===== src/rtl/mux4_rr_arbiter.sv =====
// Four-source round-robin arbiter driving a 4:1 one-bit mux select.
// Optional forced release after HOLD_MAX cycles when MUX4_ARB_TIMEOUT_EN is defined.
module mux4_rr_arbiter #(
  parameter int HOLD_MAX = 8
) (
  input  logic       clk,
  input  logic       rst,
  input  logic [3:0] req,
  input  logic       done,
  input  logic [3:0] d,
  output logic [3:0] gnt,
  output logic       s1,
  output logic       s0,
  output logic       busy,
  output logic       q,
  output logic       timeout
);

  typedef enum logic {IDLE, GRANT} state_t;

  state_t     state;
  logic [1:0] last;
  logic [1:0] sel;
  logic       nat_rel;
  logic       force_rel;
  logic [3:0] cand;
  logic [2:0] pick;

  if (HOLD_MAX < 2 || HOLD_MAX > 255) begin : g_bad_hold
    $error("mux4_rr_arbiter: HOLD_MAX must be in 2..255");
  end

  // Returns {found, index} of the first set bit of mask, scanning ptr+1 .. ptr+4 (mod 4).
  function automatic logic [2:0] rr_pick(input logic [3:0] mask, input logic [1:0] ptr);
    logic [2:0] res;
    logic [1:0] idx;
    res = 3'b000;
    for (int k = 1; k <= 4; k++) begin
      idx = ptr + 2'(k);
      if (!res[2] && mask[idx]) res = {1'b1, idx};
    end
    return res;
  endfunction

`ifdef MUX4_ARB_TIMEOUT_EN
  localparam logic [7:0] HOLD_LAST = 8'(HOLD_MAX - 1);
  logic [7:0] hold_cnt;
  logic       timeout_r;
`endif

  always_comb begin
    nat_rel   = done || !req[sel];
    force_rel = 1'b0;
`ifdef MUX4_ARB_TIMEOUT_EN
    force_rel = (state == GRANT) && !nat_rel && (hold_cnt == HOLD_LAST);
`endif
    // A timed-out owner is excluded from the very decision that releases it.
    cand = req;
    if (force_rel) cand[sel] = 1'b0;
    pick = rr_pick(cand, last);
  end

  always_ff @(posedge clk) begin
    if (rst) begin
      state <= IDLE;
      gnt   <= 4'b0000;
      sel   <= 2'b00;
      last  <= 2'd3;
      busy  <= 1'b0;
`ifdef MUX4_ARB_TIMEOUT_EN
      hold_cnt  <= 8'd0;
      timeout_r <= 1'b0;
`endif
    end else begin
`ifdef MUX4_ARB_TIMEOUT_EN
      timeout_r <= force_rel;
`endif
      if (state == IDLE || nat_rel || force_rel) begin
        if (pick[2]) begin
          state <= GRANT;
          gnt   <= 4'b0001 << pick[1:0];
          sel   <= pick[1:0];
          last  <= pick[1:0];
          busy  <= 1'b1;
`ifdef MUX4_ARB_TIMEOUT_EN
          hold_cnt <= 8'd0;
`endif
        end else begin
          // Select lines deliberately keep their last value while idle.
          state <= IDLE;
          gnt   <= 4'b0000;
          busy  <= 1'b0;
`ifdef MUX4_ARB_TIMEOUT_EN
          hold_cnt <= 8'd0;
`endif
        end
      end else begin
`ifdef MUX4_ARB_TIMEOUT_EN
        hold_cnt <= hold_cnt + 8'd1;
`endif
      end
    end
  end

`ifdef MUX4_ARB_TIMEOUT_EN
  assign timeout = timeout_r;
`else
  assign timeout = 1'b0;
`endif

  assign s1 = sel[1];
  assign s0 = sel[0];
  assign q  = busy ? d[sel] : 1'b0;

endmodule


===== config.mk =====
export PLATFORM = asap7
export DESIGN_NAME = mux4_rr_arbiter
export DESIGN_NICKNAME = d
export VERILOG_FILES = /design/src/rtl/mux4_rr_arbiter.sv
export SDC_FILE = /design/constraint.sdc
export NUM_CORES = 1
export LEC_CHECK = 0
export BUFFER_PORTS_ARGS = -buffer_cell BUFx2_ASAP7_75t_R
export CAP_MARGIN = 20
export CORE_MARGIN = 1
export CORE_UTILIZATION = 35
export CORNER = WC
export DETAILED_ROUTE_END_ITERATION = 10
export GPL_ROUTABILITY_DRIVEN = 0
export GPL_TIMING_DRIVEN = 0
export PLACE_DENSITY = 0.73
export SYNTH_ARGS = -nofsm -noshare
export SYNTH_HDL_FRONTEND = slang
export SYNTH_SLANG_ARGS = --single-unit

===== constraint.sdc =====
# times in ps, capacitances in fF
create_clock -name clk -period 400 [get_ports clk]
set_clock_uncertainty 15 [all_clocks]
set_input_delay 60 -clock clk [delete_from_list [all_inputs] [get_ports clk]]
set_output_delay 60 -clock clk [all_outputs]
set_load 1 [all_outputs]

=== Yosys cells after proc, flatten, opt, wreduce, memory -nomap -nowiden ===
Index checks and enable logic that the tools add are counted.

* Register bits after elaboration: 9
* Output and inout bits: 9
* Input port bits: 11
* Word-level logic and storage cells: 43

* Bitwise operators: 1
* Add/sub/neg operators: 3
* Reductions and logical operators: 10
* Muxes and demuxes: 19
* Shift operators: 1
* Magnitude comparators: 5

{| class="wikitable"
|+ Operators by type and width
! kind !! count
|-
| < comparator 2 x 3 -> 1 bit (second input constant) || 5
|-
| binary-select mux 1 bit (select 2 bit) || 6
|-
| two-way mux 3 bit || 4
|-
| two-way mux 1 bit || 8
|-
| adder 2 bit (second input constant) || 2
|-
| logical NOT 1 bit || 4
|-
| two-way mux 4 bit || 1
|-
| << shifter 1 x 2 -> 4 bit (first input constant) || 1
|-
| logical AND 1 bit || 3
|-
| adder 2 x 1 -> 2 bit (second input constant) || 1
|-
| logical OR 1 bit || 2
|-
| AND reduction 2 bit || 1
|-
| inverter 1 bit || 1
|}

=== Longest topological paths before layout ===
Gate-level depths: netlist of run 1.

* Depth after elaboration: 15
* Mapped depth: 6

=== Least setup slack after synthesis of run 1 ===
OpenSTA, ideal clock, no wires.

* Path kind: register to register
* From: reg sel[1]
* To: reg gnt[1]
* Library setup time: 8.2 ps
* Data arrival time: 369.1 ps
* Period minus slack after synthesis: 392.4 ps
* Required time: 376.8 ps
* Stages on the path, launching flop included: 7
* Setup slack: 7.6 ps
* Cells stage by stage: DFFHQNx1 > INVx4 > OA211x2 > OR3x1 > OA211x2 > AO32x1 > BUFx3

* Cells in the longest elaborated chain, start to end: 5

{| class="wikitable"
|+ RTL lines
! what !! line !! source
|-
| from (decl) || 23 || <nowiki>logic [1:0] sel;</nowiki>
|-
| from (signal assigned) || 82 || <nowiki>sel <= pick[1:0];</nowiki>
|-
| binary-select mux 1 bit (select 2 bit) || 52 || <nowiki>nat_rel = done || !req[sel];</nowiki>
|-
| two-way mux 1 bit (not written as such) || 52 ||
|-
| logical NOT 1 bit || 52 ||
|-
| logical OR 1 bit || 52 ||
|-
| logical OR 1 bit || 78 || <nowiki>if (state == IDLE || nat_rel || force_rel) begin</nowiki>
|-
| to (signal assigned) || 81 || <nowiki>gnt <= 4'b0001 << pick[1:0];</nowiki>
|-
| to (decl) || 11 || <nowiki>output logic [3:0] gnt,</nowiki>
|}

No other way between the ends. The select of a mux whose other input is x is not followed.
A chain may end at the register's enable or synchronous reset.

=== Final worst setup path of run 1 ===
* From: reg sel[1]
* To: out q

* Cells in the longest elaborated chain, start to end: 3

{| class="wikitable"
|+ RTL lines
! what !! line !! source
|-
| binary-select mux 1 bit (select 2 bit) || 113 || <nowiki>assign q = busy ? d[sel] : 1'b0;</nowiki>
|-
| two-way mux 1 bit (not written as such) || 113 ||
|-
| two-way mux 1 bit || 113 ||
|-
| to (decl) || 15 || <nowiki>output logic q,</nowiki>
|}

No other way between the ends. The select of a mux whose other input is x is not followed.

==> reports/results.ini, run 1 <==
[synthesis]
syn_area_per_cell_um2 = 0.112
synth-seq-cells = 9
synthXorXnorAreaFrac = 0
syn-cell-area_um2 = 8.19
synthDistinctLibCells = 23
syn_nets = 84
synthSimpleGateAreaFrac = 0.251
synthFlopType = DFFHQNx1
synth.area.top_cells = DFFHQNx1, INVx1, OA21x2, OA211x2, AND2x2
syn_inst = 73
synth_compound_area_frac = 0.290
synthArstFlopShare = 0
yosysWarnings = 1
synth_top_area_frac = 0.320
synth_comb_area_leader = compound AO/OA/AOI/OAI gates
synth_top_area_cell = DFFHQNx1
synth_fa_ha_area_frac = 0
ys_seq_area_frac = 0.320

[sta]
hold_slack_ps = 14.1
setup_viol = 1
min_period_ps = 415
max_slew_margin = 0.715
post-route-period-util = 1.04
report.final.slew_viol_count = 0
tightest_slew_ps = 91.3
post-route-worst-setup-slack_ps = -14.9
hold_viol_final = 0
rsz0062_at_grt = true
fmax_mhz = 2410

[layout]
area_delta_synth_final_pct = 33.6
layout_common_cells = BUFx2, INVx1, DFFHQNx1
n_antenna_cell = 0
nets = 109
drive_above_1_share = 0.526
finalNonFillerCells = 131
final_common_cell = BUFx2
nFillCells = 133

[worst_setup_path]
critPathTopFamily = flip-flops
worstSetupPathType = flip-flop to output port
r2r-end = gnt[1]
critPathMostFrequentCell = BUFx3
critPathSlowestCell = DFFHQNx1
r2r_start = sel[1]
endpoint_kind = output port
required_ps = 325
crit_start = sel[1]
crit_chain = BUFx3 -> INVx4 -> AO21x1 -> OR2x2 -> OA211x2 -> BUFx3
worst_ep_arrival_time_ps = 340
cp-start-kind = flip-flop
path_max_fanout = 4
critPathBufInv = 3
cpPeakStageDelay_ps = 86
r2r_slack_ps = 0.2
rr_worst_depth = 7

[global_routing]
grt_max_degree = 9
gr-total-overflow = 0
grt_first_pass_wirelength_um = 258
grt_use_total = 0.0454
grt_pass1_vias = 662

[outcome]
status = finished with violations
violations = setup timing

[detailed_routing]
drt.antenna.violating_nets = 0
wirelength_um = 157
wire_per_inst_um = 1.20
drt_first_iter_violations = 19
drcViolationCount = 0
m4WireLength_um = 18
dr.pass1.iters = 2
vias_per_cell = 5.24
route.m3.wl_um = 70
vias = 687
wl_m2_um = 63

[clocking]
h-tree-depth = 1
root_buffer = BUFx2
cts_made_buffers = 3
cts_tree = done
clock-sinks = 9
path_clk_slew_ps = 27
clkLatencyLatePin_ps = 56
cts.path.max_buffers = 2

[place]
dp_hpwl_um = 125
portBuffers = 17
pre_cts_slack_ps = -9.37
place_inst = 124

[power_and_ir_drop]
combPwrFrac = 0.350
clkPwrFrac = 0.236
p_sw_mw = 0.0181
leakage_nw = 128
p_int_mw = 0.0445
seqPwrFrac = 0.415
irDropWorstVdd_mv = 1.66
power_density_mw_per_mm2 = 5730
sw_frac_of_total = 0.288
finalPower_mw = 0.0627

[floorplan]
die_x_um = 6.84
start_util = 0.371
die_area_um2 = 46.8
die_h_um = 6.84
ios = 20
core-area_um2 = 22.1
fp-row-count = 17

[min_path]
whs_endpoint = gnt[0]
hold_class = input pin to flip-flop
hold_depth = 2
hold_start = rst

[flow_run]
max-cap-violations = 0

[stage by stage]
stage	util	setup TNS (ps)	instance area [um2]
final	0.496	-14.9	10.9
after global placement	0.473	-18.3	10.4
after floorplan	-	0	8.19
after CTS	0.497	-15.4	11.0
after detailed placement	0.473	-18.4	10.4
after global routing	0.496	-35.9	10.9
[logic make-up after synthesis]
family / Yosys count
AO/OA/AOI/OAI: 21
flip-flops: 9
buffers and inverters: 20
AND/OR/NAND/NOR: 22
other: 1
[worst reg2reg max path, stage delays in order, from the launching register on]
cell	delay [ps]
DFFHQNx1	86
BUFx3	38
INVx4	12
OA211x2	59
OR3x1	50
OA211x2	64
AO32x1	49
BUFx3	28
[sequential cells by signal, summed over array words and instances, names as in the netlist]
signal	count
sel	2
gnt	4
last	2
state	1
[power groups by stage]
stage	sequential (mW)	clock, mW	combinational [mW]
after detailed placement	0.0270	0	0.0207
after CTS	0.0260	0.0149	0.0220
after global placement	0.0269	0	0.0206
after floorplan	0.0268	0	0.0156
after global routing	0.0261	0.0155	0.0231
final	0.0260	0.0148	0.0219
[how the worst max path moves through the flow]
| stage | to | slack (ps) | depth (start not counted) |
|---|---|---|---|
| 2_1_floorplan | gnt[1] | 8 | 6 |
| 3_3_place_gp | gnt[1] | -9 | 6 |
| 3_5_place_dp | gnt[1] | -9 | 6 |
| 4_1_cts | q | -15 | 6 |
| 5_1_grt | q | -24 | 6 |
| 6_report | q | -15 | 6 |
[layer usage]
layer,share of wire,track usage
M6,0,0
M7,0,0
M4,0.11,0.0296
M3,0.45,0.0845
M2,0.40,0.0948
M5,0.032,0.0146
[cell usage after synthesis (2+ instances only)]
library cell,number
OR2x2,3
AO21x1,3
NAND2x1,4
OA211x2,4
BUFx3,2
DFFHQNx1,9
BUFx2,3
AOI21x1,2
INVx1,14
AO32x1,3
NOR2x1,4
OR3x1,3
AND2x2,4
OA21x2,6
[timing repair]
action,in CTS,in global routing
setup endpoints to repair,3,4
pin swaps,2,1
gates resized for setup,1,0
cloned,0,0
hold buffers,0,0
setup buffers,4,1
[final cells by class]
class / instances / area, um2 / area share
plain buffers: 3 / 0.233 / 0.0213
clock buffers: 4 / 0.292 / 0.0266
inverters: 15 / 0.700 / 0.0639
multi-input cells: 43 / 4.43 / 0.405
flip-flops and latches: 9 / 2.62 / 0.240
well taps: 34 / 0.991 / 0.0905
tie cells: 1 / 0.0437 / 0.00399
repair buffers: 22 / 1.63 / 0.149
(Power assumes the default switching activity.)
==> run 2, diff against run 1 <==
Settings changed: BUFFER_PORTS_ARGS -buffer_cell BUFx2_ASAP7_75t_R to -buffer_cell BUFx3_ASAP7_75t_R, CORE_ASPECT_RATIO from default to 0.9, CTS_CLUSTER_SIZE from default to 25.
==> run 2 against run 1 <==
Maximum frequency increased by 1.6%. First-iteration DRC count down 84%. Highest routed layer unchanged. Cell count shrank 0.76%. Largest power group unchanged. Combinational power up 9.1%. Hold slack worse by 0.50 ps. Design area grew 2.9%. Register-to-register slack improved by 7 ps. Non-clock buffer count rose by 1. Die area is essentially flat. Count of clock-buffer cells in the layout stayed put. Clock power about the same. The flow still finishes with violations (setup timing).
==> reports/results.ini, run 2 (synthesis results as in run 1) <==
[global_routing]
grt_pass1_vias = 654  ; -1.2%
grt_use_total = 0.0463  ; +0.000944
gr-total-overflow = 0  ; unchanged
grt_max_degree = 9  ; unchanged
grt_first_pass_wirelength_um = 271  ; +5.0%

[min_path]
hold_depth = 2  ; unchanged
whs_endpoint = gnt[0]
hold_start = rst
hold_class = input pin to flip-flop

[worst_setup_path]
rr_worst_depth = 7  ; unchanged
worst_ep_arrival_time_ps = 333  ; -7 ps
cp-start-kind = flip-flop
r2r_start = sel[1]
endpoint_kind = output port
required_ps = 325  ; about the same
r2r-end = gnt[3]
path_max_fanout = 4  ; unchanged
worstSetupPathType = flip-flop to output port
r2r_slack_ps = 8  ; +7 ps

[detailed_routing]
wire_per_inst_um = 1.28  ; +6.5%
drt.antenna.violating_nets = 0  ; unchanged
vias_per_cell = 5.26  ; +0.33%
dr.pass1.iters = 2  ; unchanged
wirelength_um = 166  ; +5.7%
vias = 684  ; -0.44%
drcViolationCount = 0  ; unchanged
drt_first_iter_violations = 3  ; -16

[layout]
regMostFlops = gnt
n_antenna_cell = 0  ; unchanged
final_area_um2 = 11.3  ; +2.9%
drive_above_1_share = 0.531  ; +0.00484
area_delta_synth_final_pct = 37.5
layout_common_cells = BUFx3, INVx1, BUFx2
final_util = 0.519  ; +0.0231
top_regs = gnt x4, last x2, sel x2
nets = 110  ; +0.92%
final_common_cell = BUFx3
largest_reg_flops = 4  ; unchanged

[sta]
tightest_slew_ps = 90.4  ; -0.912 ps
max_slew_margin = 0.717  ; +0.00285
fmax_mhz = 2450  ; +1.6%
report.final.slew_viol_count = 0  ; unchanged
setup_viol = 1  ; unchanged
post-route-worst-setup-slack_ps = -8.36  ; +6.54 ps
hold_viol_final = 0  ; unchanged
min_period_ps = 408  ; -6.54 ps
post-route-period-util = 1.02  ; -0.0163
rsz0062_at_grt = true

[floorplan]
die_area_um2 = 46.8  ; about the same
die_x_um = 7.10  ; +3.8%
start_util = 0.378  ; +0.00625
fp-row-count = 16  ; -1
die_h_um = 6.59  ; -3.6%
core-area_um2 = 21.7  ; -1.7%
ios = 20  ; unchanged

[clocking]
root_buffer = BUFx2
cts_made_buffers = 3  ; unchanged
path_clk_slew_ps = 27  ; about the same
cts.path.max_buffers = 2  ; unchanged
clock-sinks = 9  ; unchanged
cts_tree = done
h-tree-depth = 1  ; unchanged
clkLatencyLatePin_ps = 57  ; about the same
postCtsHoldBufs = 0  ; unchanged

[place]
placed_cell_area_um2 = 10.6  ; +1.8%
portBuffers = 17  ; unchanged
dp_hpwl_um = 131  ; +5.0%

[power_and_ir_drop]
finalPower_mw = 0.0647  ; +3.2%
leakage_nw = 141  ; +10%
irDropWorstVdd_mv = 1.71  ; +3.3%
sw_frac_of_total = 0.285  ; -0.00272
combPwrFrac = 0.369  ; +0.019
p_sw_mw = 0.0185  ; +2.2%
power_density_mw_per_mm2 = 5740  ; +0.28%
seqPwrFrac = 0.401  ; -0.014
clkPwrFrac = 0.230  ; -0.006
p_int_mw = 0.0461  ; +3.6%

[flow_run]
max-cap-violations = 0  ; unchanged

[outcome]
status = finished with violations
violations = setup timing

[run 2: changes by cell type in the layout (fill, tap and decap cells not counted), sizes merged]
cell,previous run,this run
BUF,29,30
[run 2: cell type report]
cell class	count	area, um2
fill	132	10.4
multi-input combinational	43	4.43
sequential	9	2.62
timing repair buffer	23	2.01
tap	32	0.933
inverter	15	0.700
clock buffer	4	0.292
buffer	3	0.233
tie	1	0.0437
[run 2: how the worst max path moves through the flow]
| stage | from | endpoint | slack (ps) | depth (start not counted) |
|---|---|---|---|---|
| floorplan | sel[1] | gnt[1] | 8 | 6 |
| global placement | sel[1] | gnt[1] | -10 | 6 |
| detailed placement | sel[1] | gnt[3] | -10 | 6 |
| CTS | sel[1] | q | -10 | 6 |
| global route | sel[1] | q | -20 | 6 |
| finish | sel[1] | q | -8 | 6 |
[run 2: timing repair]
action	4_1_cts	5_1_grt
resized for setup	0	0
endpoints found under the setup margin	3	3
setup buffers	4	2
pin swaps	2	5
[run 2: metal layers]
metal | global-route usage | vias up | part of all wire | wire length [um]
M1 | - | 293 | - | -
M2 | 0.111 | 344 | 0.48 | 80
M3 | 0.0745 | 40 | 0.36 | 60
M4 | 0.0225 | 7 | 0.12 | 20
M5 | 0.0216 | 0 | 0.030 | 5
M6 | 0 | 0 | 0 | 0
M7 | 0 | - | 0 | 0
[run 2: critical path: stages (launching register included)]
cell      delay [ps]
DFFHQNx1          87
BUFx6f            34
INVx4             10
AO21x1            30
OR2x2             33
OA211x2           52
BUFx3             29
[run 2: through the flow]
step / worst slack, ps / TNS (ps) / hold WS, ps / std cells
detailed placement: -10.0 / -20.0 / 78.5 / 122
CTS: -9.72 / -9.72 / 12.9 / 129
floorplan: 7.62 / 0 / 73.9 / 73
global placement: -9.89 / -19.4 / 77.1 / 122
finish: -8.36 / -8.36 / 13.6 / 130
global route: -20.2 / -24.7 / 11.6 / 130
[run 2: power groups by stage]
stage          Combinational, mW  Clock, mW  Sequential (mW)
6_report                  0.0239     0.0149           0.0259
5_1_grt                   0.0250     0.0159           0.0261
4_1_cts                   0.0235     0.0151           0.0260
3_5_place_dp              0.0219          0           0.0270
3_3_place_gp              0.0218          0           0.0270
2_1_floorplan             0.0156          0           0.0268
